File: src/rtl/bit_accum_ctrl_if.sv
// ---------------------------------------------------------------------------
// bit_accum_ctrl_if
//  Handshake/bus bundle between the SMAC operand streamer, the lane bit
//  register and the bit_accum_ctrl sequencer. Clock and reset are kept as
//  plain ports on the modules that use this bundle.
//
//  master : operand streamer / downstream side (drives start, abort,
//           in_valid, out_ready; observes everything else)
//  slave  : bit_accum_ctrl sequencer
//
//  Signals
//   start      request new operation
//   abort      synchronous cancel of the current operation
//   in_valid   upstream bit-plane beat valid
//   in_ready   sequencer accepts a beat this cycle
//   cl_en      clear strobe to the bit register
//   w_en       write strobe to the bit register
//   bit_idx    plane index of the beat being accepted (MSB = NBITS-1)
//   last_bit   high while bit_idx == 0 during accumulation
//   busy       sequencer not idle
//   out_valid  lane result in the bit register is final
//   out_ready  downstream accepts the result
//   done       one-cycle pulse after the output handshake
//   op_cnt     completed-operation count (wraps)
// ---------------------------------------------------------------------------
interface bit_accum_ctrl_if #(
  parameter int NBITS = 8,
  parameter int CNTW  = 16
);
  localparam int IDXW = (NBITS > 1) ? $clog2(NBITS) : 1;

  logic            start;
  logic            abort;
  logic            in_valid;
  logic            in_ready;
  logic            cl_en;
  logic            w_en;
  logic [IDXW-1:0] bit_idx;
  logic            last_bit;
  logic            busy;
  logic            out_valid;
  logic            out_ready;
  logic            done;
  logic [CNTW-1:0] op_cnt;

  modport master (
    output start, abort, in_valid, out_ready,
    input  in_ready, cl_en, w_en, bit_idx, last_bit, busy, out_valid, done, op_cnt
  );

  modport slave (
    input  start, abort, in_valid, out_ready,
    output in_ready, cl_en, w_en, bit_idx, last_bit, busy, out_valid, done, op_cnt
  );
endinterface

File: src/rtl/bit_accum_ctrl.sv
// ---------------------------------------------------------------------------
// bit_accum_ctrl
//  Sequencer for one bit-serial accumulation lane. Clears the lane's bit
//  register, admits NBITS bit-plane beats MSB-first, pulsing the register
//  write enable once per accepted beat, then presents the finished result
//  downstream through a valid/ready handshake.
//
//  Parameters
//   M      bit-adder inputs (lane register width $clog2(M)+1, not used here)
//   NBITS  bit planes per operation, 2..256
//   CNTW   width of the completed-operation counter
//
//  Ports
//   clk  in   clock, all state on the rising edge
//   rst  in   asynchronous active-high reset
//   bus  slave modport of bit_accum_ctrl_if (start/abort/in_valid/out_ready
//        in; in_ready/cl_en/w_en/bit_idx/last_bit/busy/out_valid/done/op_cnt
//        out)
// ---------------------------------------------------------------------------
module bit_accum_ctrl #(
  parameter int M     = 16,
  parameter int NBITS = 8,
  parameter int CNTW  = 16
) (
  input  logic             clk,
  input  logic             rst,
  bit_accum_ctrl_if.slave  bus
);
  localparam int IDXW = (NBITS > 1) ? $clog2(NBITS) : 1;
  localparam logic [IDXW-1:0] IDX_MAX = IDXW'(NBITS - 1);

  // Elaboration-time guard on the parameter ranges.
  generate
    if ((NBITS < 2) || (NBITS > 256) || (M < 1)) begin : g_bad_param
      $error("bit_accum_ctrl: illegal parameters (NBITS must be 2..256, M >= 1)");
    end
  endgenerate

  typedef enum logic [1:0] {
    S_IDLE  = 2'd0,
    S_CLEAR = 2'd1,
    S_ACCUM = 2'd2,
    S_HOLD  = 2'd3
  } state_t;

  state_t          state_reg, state_next;
  logic [IDXW-1:0] bit_idx_reg, bit_idx_next;
  logic [CNTW-1:0] op_cnt_reg, op_cnt_next;
  logic            done_reg, done_next;

  logic in_ready_c;
  logic cl_en_c;
  logic w_en_c;
  logic last_bit_c;
  logic busy_c;
  logic out_valid_c;

  always_ff @(posedge clk or posedge rst) begin
    if (rst) begin
      state_reg   <= S_IDLE;
      bit_idx_reg <= '0;
      op_cnt_reg  <= '0;
      done_reg    <= 1'b0;
    end else begin
      state_reg   <= state_next;
      bit_idx_reg <= bit_idx_next;
      op_cnt_reg  <= op_cnt_next;
      done_reg    <= done_next;
    end
  end

  always_comb begin
    state_next   = state_reg;
    bit_idx_next = bit_idx_reg;
    op_cnt_next  = op_cnt_reg;
    done_next    = 1'b0;
    in_ready_c   = 1'b0;
    cl_en_c      = 1'b0;
    w_en_c       = 1'b0;
    last_bit_c   = 1'b0;
    out_valid_c  = 1'b0;
    busy_c       = (state_reg != S_IDLE);

    case (state_reg)
      S_IDLE: begin
        if (bus.start) begin
          state_next = S_CLEAR;
        end
      end
      S_CLEAR: begin
        cl_en_c      = 1'b1;
        bit_idx_next = IDX_MAX;
        state_next   = S_ACCUM;
      end
      S_ACCUM: begin
        in_ready_c = 1'b1;
        last_bit_c = (bit_idx_reg == '0);
        // Write strobe follows the beat in the same cycle it is presented.
        w_en_c     = bus.in_valid;
        if (bus.in_valid) begin
          if (bit_idx_reg != '0) begin
            bit_idx_next = bit_idx_reg - IDXW'(1);
          end else begin
            state_next = S_HOLD;
          end
        end
      end
      S_HOLD: begin
        out_valid_c = 1'b1;
        if (bus.out_ready) begin
          done_next   = 1'b1;
          op_cnt_next = op_cnt_reg + CNTW'(1);
          // A start on the handshake cycle chains straight into the next clear.
          state_next  = bus.start ? S_CLEAR : S_IDLE;
        end
      end
      default: begin
        state_next = S_IDLE;
      end
    endcase

    // Abort overrides everything outside IDLE: drop back to IDLE, wipe the
    // partial result in the bit register, and suppress any write or completion.
    if (bus.abort && (state_reg != S_IDLE)) begin
      state_next   = S_IDLE;
      bit_idx_next = bit_idx_reg;
      op_cnt_next  = op_cnt_reg;
      done_next    = 1'b0;
      cl_en_c      = 1'b1;
      w_en_c       = 1'b0;
      in_ready_c   = 1'b0;
    end
  end

  assign bus.in_ready  = in_ready_c;
  assign bus.cl_en     = cl_en_c;
  assign bus.w_en      = w_en_c;
  assign bus.bit_idx   = bit_idx_reg;
  assign bus.last_bit  = last_bit_c;
  assign bus.busy      = busy_c;
  assign bus.out_valid = out_valid_c;
  assign bus.done      = done_reg;
  assign bus.op_cnt    = op_cnt_reg;
endmodule
File: src/flat_wrapper.sv
// flat-port wrapper written by rule: the top's interface ports become plain ports
module bit_accum_ctrl_flat 
#(
  parameter int M     = 16,
  parameter int NBITS = 8,
  parameter int CNTW  = 16
)
  (clk, rst, bus_start, bus_abort, bus_in_valid, bus_out_ready, bus_in_ready, bus_cl_en, bus_w_en, bus_bit_idx, bus_last_bit, bus_busy, bus_out_valid, bus_done, bus_op_cnt);
  bit_accum_ctrl_if #(.NBITS(NBITS), .CNTW(CNTW)) bus_i ();
  input  logic clk;
  input  logic rst;
  input wire logic [$bits(bus_i.start)-1:0] bus_start;
  input wire logic [$bits(bus_i.abort)-1:0] bus_abort;
  input wire logic [$bits(bus_i.in_valid)-1:0] bus_in_valid;
  input wire logic [$bits(bus_i.out_ready)-1:0] bus_out_ready;
  output wire logic [$bits(bus_i.in_ready)-1:0] bus_in_ready;
  output wire logic [$bits(bus_i.cl_en)-1:0] bus_cl_en;
  output wire logic [$bits(bus_i.w_en)-1:0] bus_w_en;
  output wire logic [$bits(bus_i.bit_idx)-1:0] bus_bit_idx;
  output wire logic [$bits(bus_i.last_bit)-1:0] bus_last_bit;
  output wire logic [$bits(bus_i.busy)-1:0] bus_busy;
  output wire logic [$bits(bus_i.out_valid)-1:0] bus_out_valid;
  output wire logic [$bits(bus_i.done)-1:0] bus_done;
  output wire logic [$bits(bus_i.op_cnt)-1:0] bus_op_cnt;
  assign bus_i.start = bus_start;
  assign bus_i.abort = bus_abort;
  assign bus_i.in_valid = bus_in_valid;
  assign bus_i.out_ready = bus_out_ready;
  assign bus_in_ready = bus_i.in_ready;
  assign bus_cl_en = bus_i.cl_en;
  assign bus_w_en = bus_i.w_en;
  assign bus_bit_idx = bus_i.bit_idx;
  assign bus_last_bit = bus_i.last_bit;
  assign bus_busy = bus_i.busy;
  assign bus_out_valid = bus_i.out_valid;
  assign bus_done = bus_i.done;
  assign bus_op_cnt = bus_i.op_cnt;
  bit_accum_ctrl #(.M(M), .NBITS(NBITS), .CNTW(CNTW)) u_core (.clk(clk), .rst(rst), .bus(bus_i));
endmodule
File: config.mk
export PLATFORM = ihp-sg13g2
export DESIGN_NAME = bit_accum_ctrl_flat
export DESIGN_NICKNAME = d
export VERILOG_FILES = /design/src/rtl/bit_accum_ctrl_if.sv /design/src/rtl/bit_accum_ctrl.sv /design/src/flat_wrapper.sv
export SDC_FILE = /design/constraint.sdc
export NUM_CORES = 1
export LEC_CHECK = 0
export BUFFER_PORTS_ARGS = -buffer_cell sg13g2_buf_2
export CORE_MARGIN = 17
export CORE_UTILIZATION = 25
export DETAILED_ROUTE_END_ITERATION = 6
export PLACE_DENSITY = 0.44
export SYNTH_ARGS = -nofsm -noshare
export SYNTH_HDL_FRONTEND = slang
export SYNTH_SLANG_ARGS = --single-unit
File: constraint.sdc
create_clock -name clk -period 3 [get_ports clk]
set_input_delay 0.15 -clock clk [delete_from_list [all_inputs] [get_ports clk]]
set_output_delay 0.15 -clock clk [all_outputs]
set_load 0.05 [all_outputs]
File: ihp-sg13g2_excerpts/config.mk
# Some lines of ihp-sg13g2/config.mk
# A value set with ?= is a default, which the design's own settings replace.
export DONT_USE_CELLS += \
sg13g2_lgcp_1 \
sg13g2_sighold \
sg13g2_slgcp_1 \
sg13g2_dfrbp_2
export MIN_ROUTING_LAYER    ?= Metal2
export MAX_ROUTING_LAYER    ?= Metal5
File: ihp-sg13g2_excerpts/tech.lef
# Some lines of ihp-sg13g2/lef/sg13g2_tech.lef
LAYER Metal2
  TYPE ROUTING ;
  DIRECTION VERTICAL ;
  PITCH 0.48 ;
  WIDTH 0.20 ;
END Metal2
LAYER Metal3
  TYPE ROUTING ;
  DIRECTION HORIZONTAL ;
  PITCH 0.42 ;
  WIDTH 0.20 ;
END Metal3
LAYER Metal4
  TYPE ROUTING ;
  DIRECTION VERTICAL ;
  PITCH 0.48 ;
  WIDTH 0.20 ;
END Metal4
LAYER Metal5
  TYPE ROUTING ;
  DIRECTION HORIZONTAL ;
  PITCH 0.42 ;
  WIDTH 0.20 ;
END Metal5
# Some lines of ihp-sg13g2/lef/sg13g2_stdcell.lef
SITE CoreSite
  CLASS CORE ;
  SIZE 0.48 BY 3.78 ;
END CoreSite
File: ihp-sg13g2_excerpts/setRC.tcl
# Some lines of ihp-sg13g2/setRC.tcl
# Resistance in kohm and capacitance in pF, per um of wire. Final timing uses extracted values instead.
set_layer_rc -layer Metal2 -resistance 2.53519E-03 -capacitance 1.69121E-04
set_layer_rc -layer Metal3 -resistance 1.54329E-03 -capacitance 1.82832E-04
set_layer_rc -layer Metal4 -resistance 6.31424E-04 -capacitance 1.66454E-04
set_layer_rc -layer Metal5 -resistance 6.84051E-04 -capacitance 8.57431E-05
set_wire_rc -signal -resistance 2.07259E-03 -capacitance 1.73072E-04
set_wire_rc -clock -resistance 2.48603E-03 -capacitance 1.44812E-04
File: ihp-sg13g2_excerpts/cells.lib
/* Excerpt of the cell library that the flow read, with its values unchanged. It holds, for a
   selection of cell families, the type with the most instances after synthesis of the first run. It
   also covers part of the worst setup path after synthesis of the first run. Delay tables are given
   for some arcs of that path, cut to the rows and columns near its slews and loads. Of an arc's
   conditions, only those that set its delay on the path are kept. Further tables are examples, with
   their first few index points only. Other cells, attributes and tables are omitted. */
/* ihp-sg13g2/lib/sg13g2_stdcell_typ_1p20V_25C.lib */
library (sg13g2_stdcell_typ_1p20V_25C) {
  delay_model : table_lookup;
  capacitive_load_unit (1,pf);
  leakage_power_unit : "1pW";
  time_unit : "1ns";
  voltage_unit : "1V";
  nom_temperature : 25;
  nom_voltage : 1.2;
  operating_conditions (sg13g2_stdcell_typ_1p20V_25C) {
    process : 1;
    temperature : 25;
    voltage : 1.2;
  }
  power_lut_template (POWER_7x7ds1) {
    variable_1 : input_transition_time;
    variable_2 : total_output_net_capacitance;
  }
  lu_table_template (TIMING_DELAY_7x7ds1) {
    variable_1 : input_net_transition;
    variable_2 : total_output_net_capacitance;
  }
  power_lut_template (passive_POWER_7x1ds1) {
    variable_1 : input_transition_time;
  }
  cell (sg13g2_and4_1) {
    area : 14.5152;
    pin (X) {
      direction : "output";
      function : "(A*B*C*D)";
      timing () {
        related_pin : "C";
        timing_sense : positive_unate;
        timing_type : combinational;
        cell_rise (TIMING_DELAY_7x7ds1) {
          index_1 ("0.174, 0.3294");
          index_2 ("0.001, 0.0234");
          values ( \
            "0.185561, 0.270213", \
            "0.219531, 0.307341" \
          );
        }
      }
    }
    pin (A) {
      direction : "input";
      capacitance : 0.00236977;
      rise_capacitance : 0.0023564;
      fall_capacitance : 0.00238314;
    }
    pin (B) {
      direction : "input";
      capacitance : 0.00249579;
      rise_capacitance : 0.00253026;
      fall_capacitance : 0.00246131;
    }
    pin (C) {
      direction : "input";
      capacitance : 0.00249119;
      rise_capacitance : 0.00253497;
      fall_capacitance : 0.00244741;
    }
    pin (D) {
      direction : "input";
      capacitance : 0.00249915;
      rise_capacitance : 0.00255237;
      fall_capacitance : 0.00244592;
    }
  }
  cell (sg13g2_dfrbpq_1) {
    area : 48.9888;
    cell_leakage_power : 510.516;
    pin (Q) {
      direction : "output";
      function : "IQ";
      timing () {
        related_pin : "CLK";
        timing_sense : non_unate;
        timing_type : rising_edge;
        cell_rise (TIMING_DELAY_7x7ds1) {
          index_1 ("0.0186, 0.0966");
          index_2 ("0.039, 0.0648");
          values ( \
            "0.264872, 0.336742", \
            "0.303134, 0.374646" \
          );
        }
      }
    }
    pin (CLK) {
      direction : "input";
      capacitance : 0.00276968;
      rise_capacitance : 0.00296935;
      fall_capacitance : 0.00253673;
      internal_power () {
        rise_power (passive_POWER_7x1ds1) {
          index_1 ("0.0186, 0.0966");
          values ( \
            "0.0110468, 0.0106605" \
          );
        }
      }
    }
    pin (D) {
      direction : "input";
      capacitance : 0.00141962;
      rise_capacitance : 0.00140953;
      fall_capacitance : 0.00142972;
    }
    pin (RESET_B) {
      direction : "input";
      capacitance : 0.00508666;
      rise_capacitance : 0.00509659;
      fall_capacitance : 0.00507838;
    }
    ff (IQ,IQN) {
      clear : "RESET_B'";
      clocked_on : "CLK";
      next_state : "D";
    }
  }
  cell (sg13g2_nand2_1) {
    area : 7.2576;
    cell_leakage_power : 81.2456;
    pin (Y) {
      direction : "output";
      function : "!(A*B)";
    }
    pin (A) {
      direction : "input";
      capacitance : 0.00288593;
      rise_capacitance : 0.00292764;
      fall_capacitance : 0.00284422;
    }
    pin (B) {
      direction : "input";
      capacitance : 0.00297812;
      rise_capacitance : 0.00309603;
      fall_capacitance : 0.0028602;
    }
  }
  cell (sg13g2_nand4_1) {
    area : 10.8864;
    pin (Y) {
      direction : "output";
      function : "!(A*B*C*D)";
      timing () {
        related_pin : "D";
        timing_sense : negative_unate;
        timing_type : combinational;
        cell_fall (TIMING_DELAY_7x7ds1) {
          index_1 ("0.0186, 0.0966");
          index_2 ("0.001, 0.0234");
          values ( \
            "0.0829563, 0.26089", \
            "0.108794, 0.289985" \
          );
        }
      }
    }
    pin (A) {
      direction : "input";
      capacitance : 0.00287103;
      rise_capacitance : 0.00290247;
      fall_capacitance : 0.00283958;
    }
    pin (B) {
      direction : "input";
      capacitance : 0.00301034;
      rise_capacitance : 0.00310698;
      fall_capacitance : 0.00291369;
    }
    pin (C) {
      direction : "input";
      capacitance : 0.00302907;
      rise_capacitance : 0.00313842;
      fall_capacitance : 0.00291972;
    }
    pin (D) {
      direction : "input";
      capacitance : 0.00299934;
      rise_capacitance : 0.00312127;
      fall_capacitance : 0.00287742;
    }
  }
  cell (sg13g2_nor4_2) {
    area : 21.7728;
    pin (Y) {
      direction : "output";
      function : "!(A+B+C+D)";
      timing () {
        related_pin : "B";
        timing_sense : negative_unate;
        timing_type : combinational;
        cell_rise (TIMING_DELAY_7x7ds1) {
          index_1 ("0.174, 0.3294");
          index_2 ("0.001, 0.0468, 0.078");
          values ( \
            "0.148284, 0.429142, 0.614416", \
            "0.171035, 0.469407, 0.655678" \
          );
        }
      }
    }
    pin (A) {
      direction : "input";
      capacitance : 0.00575888;
      rise_capacitance : 0.00569235;
      fall_capacitance : 0.0058254;
    }
    pin (B) {
      direction : "input";
      capacitance : 0.00571716;
      rise_capacitance : 0.00569981;
      fall_capacitance : 0.0057345;
    }
    pin (C) {
      direction : "input";
      capacitance : 0.00567206;
      rise_capacitance : 0.00570015;
      fall_capacitance : 0.00564397;
    }
    pin (D) {
      direction : "input";
      capacitance : 0.00553397;
      rise_capacitance : 0.00571868;
      fall_capacitance : 0.00534926;
    }
  }
  cell (sg13g2_xnor2_1) {
    area : 14.5152;
    cell_leakage_power : 194.767;
    pin (Y) {
      direction : "output";
      function : "!(A^B)";
      internal_power () {
        related_pin : "B";
        rise_power (POWER_7x7ds1) {
          index_1 ("0.0186, 0.0966");
          index_2 ("0.001, 0.0234, 0.039");
          values ( \
            "0.00795466, 0.0079216, 0.00774113", \
            "0.00761747, 0.00777512, 0.00773681" \
          );
        }
      }
    }
    pin (A) {
      direction : "input";
      capacitance : 0.00562179;
      rise_capacitance : 0.00565498;
      fall_capacitance : 0.0055886;
    }
    pin (B) {
      direction : "input";
      capacitance : 0.00508831;
      rise_capacitance : 0.00510961;
      fall_capacitance : 0.00506701;
    }
  }
  cell (sg13g2_xor2_1) {
    area : 14.5152;
    pin (X) {
      direction : "output";
      function : "(A^B)";
      timing () {
        related_pin : "B";
        timing_sense : positive_unate;
        timing_type : combinational;
        when : "!A";
        cell_rise (TIMING_DELAY_7x7ds1) {
          index_1 ("0.0186, 0.0966, 0.174");
          index_2 ("0.001, 0.0234");
          values ( \
            "0.0748588, 0.203347", \
            "0.106176, 0.236836", \
            "0.127468, 0.258204" \
          );
        }
      }
    }
    pin (A) {
      direction : "input";
      capacitance : 0.00574527;
      rise_capacitance : 0.00581365;
      fall_capacitance : 0.00567688;
    }
    pin (B) {
      direction : "input";
      capacitance : 0.00513561;
      rise_capacitance : 0.00521677;
      fall_capacitance : 0.00505445;
    }
  }
}
The excerpt's cells in the synthesized netlist of the first run
{"cell_type": "dfrbpq_1", "count": 22, "area_um2": 1077.8}
{"cell_type": "xnor2_1", "count": 12, "area_um2": 174.2}
{"cell_type": "nand2_1", "count": 8, "area_um2": 58.1}
{"cell_type": "nand4_1", "count": 5, "area_um2": 54.4}
{"cell_type": "and4_1", "count": 4, "area_um2": 58.1}
{"cell_type": "xor2_1", "count": 4, "area_um2": 58.1}
{"cell_type": "nor4_2", "count": 1, "area_um2": 21.8}
{"cell_type": "types not in the excerpt (17)", "count": 42, "area_um2": 370.1}
{"cell_type": "total", "count": 98, "area_um2": 1872.4}

Slew, load and delay along the worst setup path after synthesis of the first run
OpenSTA, ideal clock, no wires.
{"block": "synth_path_start", "kind": "register -> register", "launch_clock_arrival_ns": 0.0000}
{"cell_type": "dfrbpq_1", "arc": "CLK -> Q", "edges": "rise -> rise", "in_slew_ns": 0.0000, "fanout": 5, "load_pF": 0.0636, "arc_delay_ns": 0.3244, "t_out_ns": 0.3244}
{"cell_type": "and4_1", "arc": "C -> X", "edges": "rise -> rise", "in_slew_ns": 0.2644, "fanout": 3, "load_pF": 0.0088, "arc_delay_ns": 0.2353, "t_out_ns": 0.5598}
{"cell_type": "nand4_1", "arc": "D -> Y", "edges": "rise -> fall", "in_slew_ns": 0.0654, "fanout": 5, "load_pF": 0.0200, "arc_delay_ns": 0.2507, "t_out_ns": 0.8104}
{"cell_type": "nor4_2", "arc": "B -> Y", "edges": "fall -> rise", "in_slew_ns": 0.2737, "fanout": 1, "load_pF": 0.0052, "arc_delay_ns": 0.1898, "t_out_ns": 1.0002}
{"cell_type": "xor2_1", "arc": "B -> X", "edges": "rise -> rise", "in_slew_ns": 0.1273, "fanout": 1, "load_pF": 0.0014, "arc_delay_ns": 0.1170, "t_out_ns": 1.1172}
{"block": "synth_capture", "t_arrival_ns": 1.1172, "t_required_ns": 2.8711, "setup_slack_ns": 1.7539}

==> results.py, run 1 <==
metrics = {
    "outcome": {
        "outcome": "finished, final reports clean",
    },
    "setup_path": {
        "reg2regPathDepth": 4,
        "reg2reg_from": "u_core.bus.op_cnt[0]$_DFFE_PP0P_",
        "reg2reg_to": "u_core.bus.op_cnt[15]$_DFFE_PP0P_",
        "critPathMaxFanout": 5,
        "cp-end-kind": "register",
        "critPathArrivalTime_ns": 1.26,
        "regToRegSetupSlack_ns": 1.81,
        "critical_path_class": "reg -> reg",
        "required_ns": 3.07,
        "cp-start-kind": "register",
    },
    "timing": {
        "maxSlewViolCount": 0,
        "drv_fanout": 0,
        "setup_viol": 0,
        "finalSetupTns_ns": 0,
        "slew_headroom": 0.8734,
        "finalHoldViolCount": 0,
        "tightest_slew_ns": 0.3174,
        "finClkSkew_ns": 0.005497,
        "rsz0062_at_grt": "false",
        "period_needed_ns": 1.189,
        "fmax_ghz": 0.8414,
        "fin_crit_sh": 0.3962,
    },
    "finish": {
        "final_layout_size_suffix_gt1_frac": 0.2826,
        "insertedDiodeCount": 0,
        "largest_register_ffs": 16,
        "fin_util": 0.3141,
        "areaGrowthSynthToFinish_pct": 19.86,
        "final_net_count": 144,
        "stdcell_count": 138,
    },
    "logic_synthesis": {
        "synth_top_area_share": 0.5756,
        "yosys_warnings": 1,
        "syn-cell-area_sq_um": 1872,
        "syn_avg_cell_area_sq_um": 19.11,
        "synth-seq-area-share": 0.5756,
        "synth_fp_nets": 104,
        "yosys_register_bits": 22,
        "synth.area.top_cells": "dfrbpq_1 58%, xnor2_1 9.3%, and4_1 3.1%, nand2_1 3.1%, xor2_1 3.1%",
        "synth_largest_area_cell": "dfrbpq_1",
        "postSynthCellCount": 98,
        "synth.distinct_cells": 24,
    },
    "cts": {
        "cts_sinks": 22,
        "postCtsSetupBuffers": 0,
        "cts_resized": 0,
        "clk_path_buf_depth": 2,
        "htree_levels": 2,
        "cts_tree": "built",
        "clk_latency_ns": 0.19,
        "cts_buffers": 5,
        "cts_hold_buf": 0,
        "cts.root.buffer_cell": "buf_4",
        "clk_pin_slew_ns": 0.05,
    },
    "power": {
        "p_per_area_nw_per_um2": 331.0,
        "peakVddDrop_uv": 1148,
        "power.switching_mw": 0.1951,
        "seqPwrFrac": 0.623,
        "power_leakage_nw": 313.6,
        "power_mw": 0.7428,
        "swShare": 0.2627,
        "p_comb_frac": 0.202,
        "clkPwrFrac": 0.175,
        "internal_power_mw": 0.5474,
    },
    "die": {
        "die_area_sq_um": 14530,
        "fp-row-count": 22,
        "die_w_microns": 120.5,
        "core-area_sq_um": 7145,
        "io-pin-count": 32,
        "die_height_microns": 120.5,
        "initial_utilization": 0.2621,
        "tap_cells": 0,
    },
    "route": {
        "drt_iter0_markers": 36,
        "ant_nets": 0,
        "drt_pre_antenna_iters": 2,
        "drt-wirelength-per-cell_microns": 24.33,
        "viasPerCell": 5.551,
        "route.metal3.wl_microns": 1398,
        "vias": 766,
        "wl_metal2_microns": 1960,
        "metal4_length_microns": 0,
        "routed_wl_microns": 3358,
        "highest_layer": "Metal3",
        "drc": 0,
    },
    "min_path": {
        "min_from": "bus_out_ready",
        "hold_depth": 2,
        "holdCritPathClass": "in -> reg",
        "min_delay_worst_endpoint": "u_core.state_reg[1]$_DFFE_PP0P_",
    },
    "global_routing": {
        "antenna_found_initial": 0,
        "grt_pass1_wl_microns": 5328,
        "track_usage": 0.03456,
        "grt_max_degree": 9,
        "grt_pass1_vias": 803,
        "grt_overflow": 0,
    },
    "job": {
        "maxCapViolations": 0,
    },
    "placed_design": {
        "portBuffers": 31,
        "gp_congestion": 0.4636,
        "post-place-cells": 131,
        "dp_hpwl_microns": 2686,
    },
}
## routing by layer
metal / GRT usage / up-vias
Metal1: - / 431
Metal2: 0.08843 / 335
Metal3: 0.05381 / 0
Metal4: 0 / 0
Metal5: 0 / -
## cells in the mapped netlist
library cell and n:
a21o_1 2, a21oi_1 3, a22oi_1 1, and2_1 2
and4_1 4, buf_1 1, buf_4 1, dfrbpq_1 22
inv_1 8, nand2_1 8, nand2b_1 4, nand3_1 3
nand3b_1 1, nand4_1 5, nor2_1 3, nor2b_1 1
nor2b_2 1, nor3_1 4, nor4_1 1, nor4_2 1
o21ai_1 5, or2_2 1, xnor2_1 12, xor2_1 4
## cells by family after synthesis
| logic type | Yosys count | synth area share |
|---|---|---|
| simple gates | 39 | 0.2074 |
| flops | 22 | 0.5756 |
| xor+xnor | 16 | 0.1240 |
| compound gates | 11 | 0.05812 |
| buf+inv | 10 | 0.03488 |
## worst max path at each step
stage / startpoint / end / cells past startpoint
2_1_floorplan: u_core.bus.op_cnt[0]$_DFFE_PP0P_ / u_core.bus.op_cnt[15]$_DFFE_PP0P_ / 4
3_3_place_gp: u_core.bus.op_cnt[0]$_DFFE_PP0P_ / u_core.bus.op_cnt[13]$_DFFE_PP0P_ / 4
3_5_place_dp: u_core.bus.op_cnt[0]$_DFFE_PP0P_ / u_core.bus.op_cnt[15]$_DFFE_PP0P_ / 4
4_1_cts: u_core.bus.op_cnt[0]$_DFFE_PP0P_ / u_core.bus.op_cnt[15]$_DFFE_PP0P_ / 4
5_1_grt: u_core.bus.op_cnt[0]$_DFFE_PP0P_ / u_core.bus.op_cnt[15]$_DFFE_PP0P_ / 4
6_report: u_core.bus.op_cnt[0]$_DFFE_PP0P_ / u_core.bus.op_cnt[15]$_DFFE_PP0P_ / 4
## critical path, cell delays in order (launching register included)
cell      delay [ns]
dfrbpq_1        0.23
and4_1          0.20
nand4_1         0.31
nor4_2          0.21
xor2_1          0.12
## cells in the final DEF, fill, tap and decap left out, types with 2 or more instances in the layout
master / n
a21o_1: 2
a21oi_1: 3
and2_1: 2
and4_1: 4
buf_1: 4
buf_2: 31
buf_4: 5
dfrbpq_1: 22
inv_1: 10
nand2_1: 8
nand2b_1: 4
nand3_1: 3
nand4_1: 5
nor2_1: 3
nor3_1: 4
o21ai_1: 5
xnor2_1: 12
xor2_1: 4
## through the flow
step | hold slack, ns | area (sq um) | setup WS (ns)
final | 0.1131 | 2244 | 1.811
after global routing | 0.1022 | 2244 | 1.686
after CTS | 0.1098 | 2244 | 1.798
after detailed placement | 0.2735 | 2161 | 1.800
after global placement | 0.2708 | 2161 | 1.826
after floorplan | 0.2212 | 1872 | 1.754
## power by group through the flow
stage	Clock, mW	Sequential [mW]	Combinational (mW)
floorplan	0	0.514	0.0575
global placement	0	0.468	0.151
detailed placement	0	0.468	0.152
CTS	0.134	0.463	0.152
global route	0.148	0.467	0.161
finish	0.130	0.463	0.150
## final cells by class
class                           count  area, sq um
Clock buffer                        5        72.58
Clock inverter                      2        10.89
Timing Repair Buffer               35        310.3
Multi-Input combinational cell     66        729.4
Sequential cell                    22         1078
Fill cell                         486         4901
Inverter                            8        43.55
No activity file was read; power rests on OpenSTA's default activity.
==> run 2: changes to the inputs <==
PLACE_DENSITY = 0.46   (was 0.44)
clock period = 1 ns   (was 3 ns; I/O delays follow)
==> results.py, run 2 (synthesized netlist as in run 1, its figures left out) <==
metrics = {
    "cts": {
        "clk_path_buf_depth": 2,
        "cts_sinks": 22,
        "cts_tree": "built",
        "cts.root.buffer_cell": "buf_4",
        "htree_levels": 2,
        "clk_pin_slew_ns": 0.05,
        "cts_buffers": 5,
        "clk_latency_ns": 0.19,
    },
    "setup_path": {
        "path_cells": "and4_1 > nand4_1 > buf_2 > nor4_2 > xor2_1",
        "regToRegSetupSlack_ns": 0.04,
        "critical_path_class": "reg -> reg",
        "cp-start-kind": "register",
        "cpPeakStageDelay_ns": 0.19,
        "critPathArrivalTime_ns": 1.03,
        "cp-end-kind": "register",
        "critPathMaxFanout": 4,
        "crit_slowest_cell": "dfrbpq_2",
        "required_ns": 1.07,
    },
    "timing": {
        "slew_headroom": 0.9252,
        "finalSetupTns_ns": 0,
        "finClkSkew_ns": 0.006442,
        "tightest_slew_ns": 0.1875,
        "drv_fanout": 0,
        "rsz0062_at_grt": "true",
        "fmax_ghz": 1.042,
        "fin_ws_ns": 0.04067,
        "fin_crit_sh": 0.9593,
        "finalHoldViolCount": 0,
        "setup_viol": 0,
        "period_needed_ns": 0.9593,
        "maxSlewViolCount": 0,
        "holdWs_ns": 0.06458,
    },
    "die": {
        "die_w_microns": 120.5,
        "die_area_sq_um": 14530,
        "io-pin-count": 32,
        "die_height_microns": 120.5,
        "fp-row-count": 22,
        "tap_cells": 0,
        "initial_utilization": 0.2621,
        "core-area_sq_um": 7145,
    },
    "power": {
        "p_per_area_nw_per_um2": 919.5,
        "power_mw": 2.307,
        "peakVddDrop_uv": 3791,
        "power_leakage_nw": 303.1,
    },
    "global_routing": {
        "grt_overflow": 0,
        "grt_pass1_vias": 891,
        "grt_pass1_wl_microns": 5486,
        "grt_max_degree": 9,
        "antenna_found_initial": 0,
        "track_usage": 0.03499,
    },
    "route": {
        "routed_wl_microns": 3595,
        "ant_nets": 0,
        "viasPerCell": 5.348,
        "vias": 861,
        "drc": 0,
        "drt_iter0_markers": 51,
        "drt_pre_antenna_iters": 4,
        "drt-wirelength-per-cell_microns": 22.33,
    },
    "placed_design": {
        "gp_congestion": 0.4647,
        "portBuffers": 31,
        "dp_hpwl_microns": 2815,
        "pre_cts_ws_ns": 0.0002747,
        "placed_area_sq_um": 2284,
    },
    "finish": {
        "final_net_count": 166,
        "final_common_cell": "buf_2",
        "final_layout_size_suffix_gt1_frac": 0.3789,
        "insertedDiodeCount": 0,
        "areaGrowthSynthToFinish_pct": 34.01,
        "fillers": 465,
        "final_cell_area_sq_um": 2509,
        "largest_register_ffs": 16,
        "layout_common_cells": "33 x buf_2, 21 x buf_1, 12 x xnor2_1, 12 x dfrbpq_1",
    },
    "outcome": {
        "outcome": "finished, final reports clean",
    },
    "min_path": {
        "holdCritPathClass": "in -> reg",
    },
    "job": {
        "maxCapViolations": 0,
    },
}
==> run 2: cell count changes in the layout (fill, tap and decap cells not counted), sizes merged <==
| cell | previous run | this run |
|---|---|---|
| dlygate4sd3 | 0 | 1 |
| buf | 40 | 62 |
==> run 2: final timing paths <==
kind | from | endpoint | depth (start not counted)
setup / recovery | u_core.bus.op_cnt[8]$_DFFE_PP0P_ | u_core.bus.op_cnt[15]$_DFFE_PP0P_ | 5
hold / removal | bus_start | u_core.state_reg[0]$_DFFE_PP0P_ | 3
setup reg to reg | u_core.bus.op_cnt[8]$_DFFE_PP0P_ | u_core.bus.op_cnt[15]$_DFFE_PP0P_ | 5
hold reg to reg | u_core.bus.op_cnt[15]$_DFFE_PP0P_ | u_core.bus.op_cnt[15]$_DFFE_PP0P_ | 1
max in group asynchronous | rst | u_core.bus.op_cnt[9]$_DFFE_PP0P_ | 3
min in group asynchronous | rst | u_core.bus.bit_idx[0]$_DFFE_PP0P_ | 2
==> run 2: power breakdown <==
part / switching, mW / internal, mW
clock network: 0.192 / 0.201
registers: 0.0458 / 1.33
logic: 0.363 / 0.178
==> run 2: what timing repair did <==
item	CTS	global route
endpoints found under the hold margin	0	1
hold buffers	0	1
gates resized for setup	2	12
pin swaps	1	4
setup buffers	1	6
setup endpoints to repair	3	9
==> run 2: per-stage QoR <==
stage               std cells  utilization
floorplan                  98            -
global placement          145       0.3197
detailed placement        145       0.3197
CTS                       154       0.3339
global route              161       0.3512
finish                    161       0.3512
==> run 2: worst max-delay path, delay by kind of cell, from the launching register on <==
kind	cells	cell delay [ns]
xor gates and xnor gates	1	0.12
DFF	1	0.19
buffers and inverters	1	0.13
and+or+nand+nor	3	0.41
==> run 2: final cells by class <==
class                   count  area (sq um)  share of cell area
flip-flops and latches     22          1096              0.4367
inverters                   8         43.55             0.01735
clock inverters             2         10.89            0.004338
repair buffers             57         513.5              0.2046
clock buffers               6         79.83             0.03181
multi-input cells          66         765.7              0.3051
==> run 2: routing by layer <==
metal	GRT usage	vias up	wire, microns	share of wire
Metal5	0	-	0	0
Metal4	0	0	10	0.0028
Metal3	0.05255	4	1456	0.41
Metal2	0.09204	375	2128	0.59
Metal1	-	482	-	-
==> run 3: changes to the inputs <==
BUFFER_PORTS_ARGS = -buffer_cell sg13g2_buf_4   (was -buffer_cell sg13g2_buf_2)
SLEW_MARGIN = 15   (was unset)
==> results.py, run 3 (synthesized netlist as in run 1, its figures left out) <==
metrics = {
    "job": {
        "maxCapViolations": 0,
    },
    "setup_path": {
        "required_ns": 1.07,
        "endpoint": "u_core.bus.op_cnt[15]$_DFFE_PP0P_",
        "reg2regPathDepth": 5,
        "cp-startpoint": "u_core.bus.op_cnt[1]$_DFFE_PP0P_",
        "crit_slowest_cell": "dfrbpq_2",
        "reg2reg_from": "u_core.bus.op_cnt[1]$_DFFE_PP0P_",
        "critical_path_class": "reg -> reg",
        "path_cells": "and4_1 > nand4_1 > buf_2 > nor4_2 > xor2_1",
        "critPathArrivalTime_ns": 1.02,
        "critPathMaxFanout": 5,
        "regToRegSetupSlack_ns": 0.05,
        "cp-start-kind": "register",
        "cp-end-kind": "register",
        "cpPeakStageDelay_ns": 0.19,
        "reg2reg_to": "u_core.bus.op_cnt[15]$_DFFE_PP0P_",
    },
    "global_routing": {
        "grt_overflow": 0,
        "track_usage": 0.03463,
        "grt_pass1_wl_microns": 5356,
        "grt_pass1_vias": 868,
        "antenna_found_initial": 0,
        "grt_max_degree": 9,
    },
    "route": {
        "drc": 0,
        "drt_iter0_markers": 23,
        "viasPerCell": 5.113,
        "ant_nets": 0,
        "drt_pre_antenna_iters": 4,
        "routed_wl_microns": 3523,
        "vias": 818,
        "drt-wirelength-per-cell_microns": 22.02,
    },
    "die": {
        "initial_utilization": 0.2621,
        "io-pin-count": 32,
        "fp-row-count": 22,
        "die_w_microns": 120.5,
        "tap_cells": 0,
        "die_area_sq_um": 14530,
        "core-area_sq_um": 7145,
        "die_height_microns": 120.5,
    },
    "cts": {
        "clk_pin_slew_ns": 0.05,
        "htree_levels": 2,
        "clk_latency_ns": 0.19,
        "cts_sinks": 22,
        "clk_path_buf_depth": 2,
        "cts.root.buffer_cell": "buf_4",
        "cts_buffers": 5,
        "cts_tree": "built",
    },
    "power": {
        "peakVddDrop_uv": 5090,
        "power_leakage_nw": 297.6,
        "power_mw": 2.346,
        "p_per_area_nw_per_um2": 894.7,
    },
    "placed_design": {
        "dp_hpwl_microns": 2857,
        "portBuffers": 31,
        "gp_congestion": 0.4628,
    },
    "timing": {
        "finalHoldViolCount": 0,
        "fin_crit_sh": 0.9458,
        "slew_headroom": 0.9320,
        "setup_viol": 0,
        "tightest_slew_ns": 0.1705,
        "finClkSkew_ns": 0.005227,
        "rsz0062_at_grt": "true",
        "fmax_ghz": 1.057,
        "finalSetupTns_ns": 0,
        "period_needed_ns": 0.9458,
        "maxSlewViolCount": 0,
        "drv_fanout": 0,
    },
    "finish": {
        "insertedDiodeCount": 0,
        "final_layout_size_suffix_gt1_frac": 0.3563,
        "final_common_cell": "buf_4",
        "final_net_count": 165,
        "largest_register_ffs": 16,
        "areaGrowthSynthToFinish_pct": 40.02,
        "fin_util": 0.3669,
        "layout_common_cells": "36 x buf_4, 22 x buf_1, 13 x dfrbpq_1",
    },
    "min_path": {
        "holdCritPathClass": "in -> reg",
    },
    "outcome": {
        "outcome": "finished, final reports clean",
    },
}
-- run 3: through the flow --
stage	area [sq um]	hold slack, ns	instances	setup WS (ns)
after global placement	2468	0.2107	147	0.009499
after detailed placement	2468	0.2181	147	0.005999
after CTS	2560	0.007118	155	0.01048
final	2622	0.009131	160	0.05424
after floorplan	1900	0.1212	98	-0.1076
after global routing	2622	0.009346	160	-0.002710
-- run 3: where the power goes --
part	switching (mW)	internal (mW)	total, mW
registers	0.0409	1.32	1.36
clock network	0.200	0.201	0.401
logic	0.361	0.221	0.582
total	0.601	1.74	2.35
-- run 3: cell type report --
class / instances / area, sq um
Sequential cell: 22 / 1094
Fill cell: 466 / 4523
Clock inverter: 2 / 10.89
Inverter: 8 / 43.55
Timing Repair Buffer: 56 / 638.7
Clock buffer: 6 / 79.83
Multi-Input combinational cell: 66 / 754.8
-- run 3: layer usage --
metal   wire length (microns)  part of all wire  vias up  track usage
Metal4                     13            0.0037        0            0
Metal5                      0                 0        -            0
Metal3                   1557              0.44        2      0.06060
Metal1                      -                 -      472            -
Metal2                   1952              0.55      344      0.07988
-- run 3: repair_timing --
action | CTS | global route
setup endpoints to repair | 1 | 8
pin swaps | 0 | 4
gates resized for setup | 1 | 5
hold buffers | 0 | 0
setup buffers | 0 | 5
-- run 3: worst max-delay path: cells and delay by family (launching register included) --
| family | cells | cell delay, ns |
|---|---|---|
| xor+xnor | 1 | 0.12 |
| buf+inv | 1 | 0.13 |
| flops | 1 | 0.19 |
| simple gates | 3 | 0.40 |
-- run 3: worst min-delay path by stage --
stage	from	endpoint	slack, ns	depth (start not counted)
6_report	bus_out_ready	u_core.state_reg[1]$_DFFE_PP0P_	0.009	2
2_1_floorplan	bus_out_ready	u_core.state_reg[1]$_DFFE_PP0P_	0.12	1
3_3_place_gp	bus_out_ready	u_core.state_reg[1]$_DFFE_PP0P_	0.21	2
5_1_grt	bus_out_ready	u_core.state_reg[1]$_DFFE_PP0P_	0.009	2
4_1_cts	bus_out_ready	u_core.state_reg[1]$_DFFE_PP0P_	0.007	2
3_5_place_dp	bus_out_ready	u_core.state_reg[1]$_DFFE_PP0P_	0.22	2
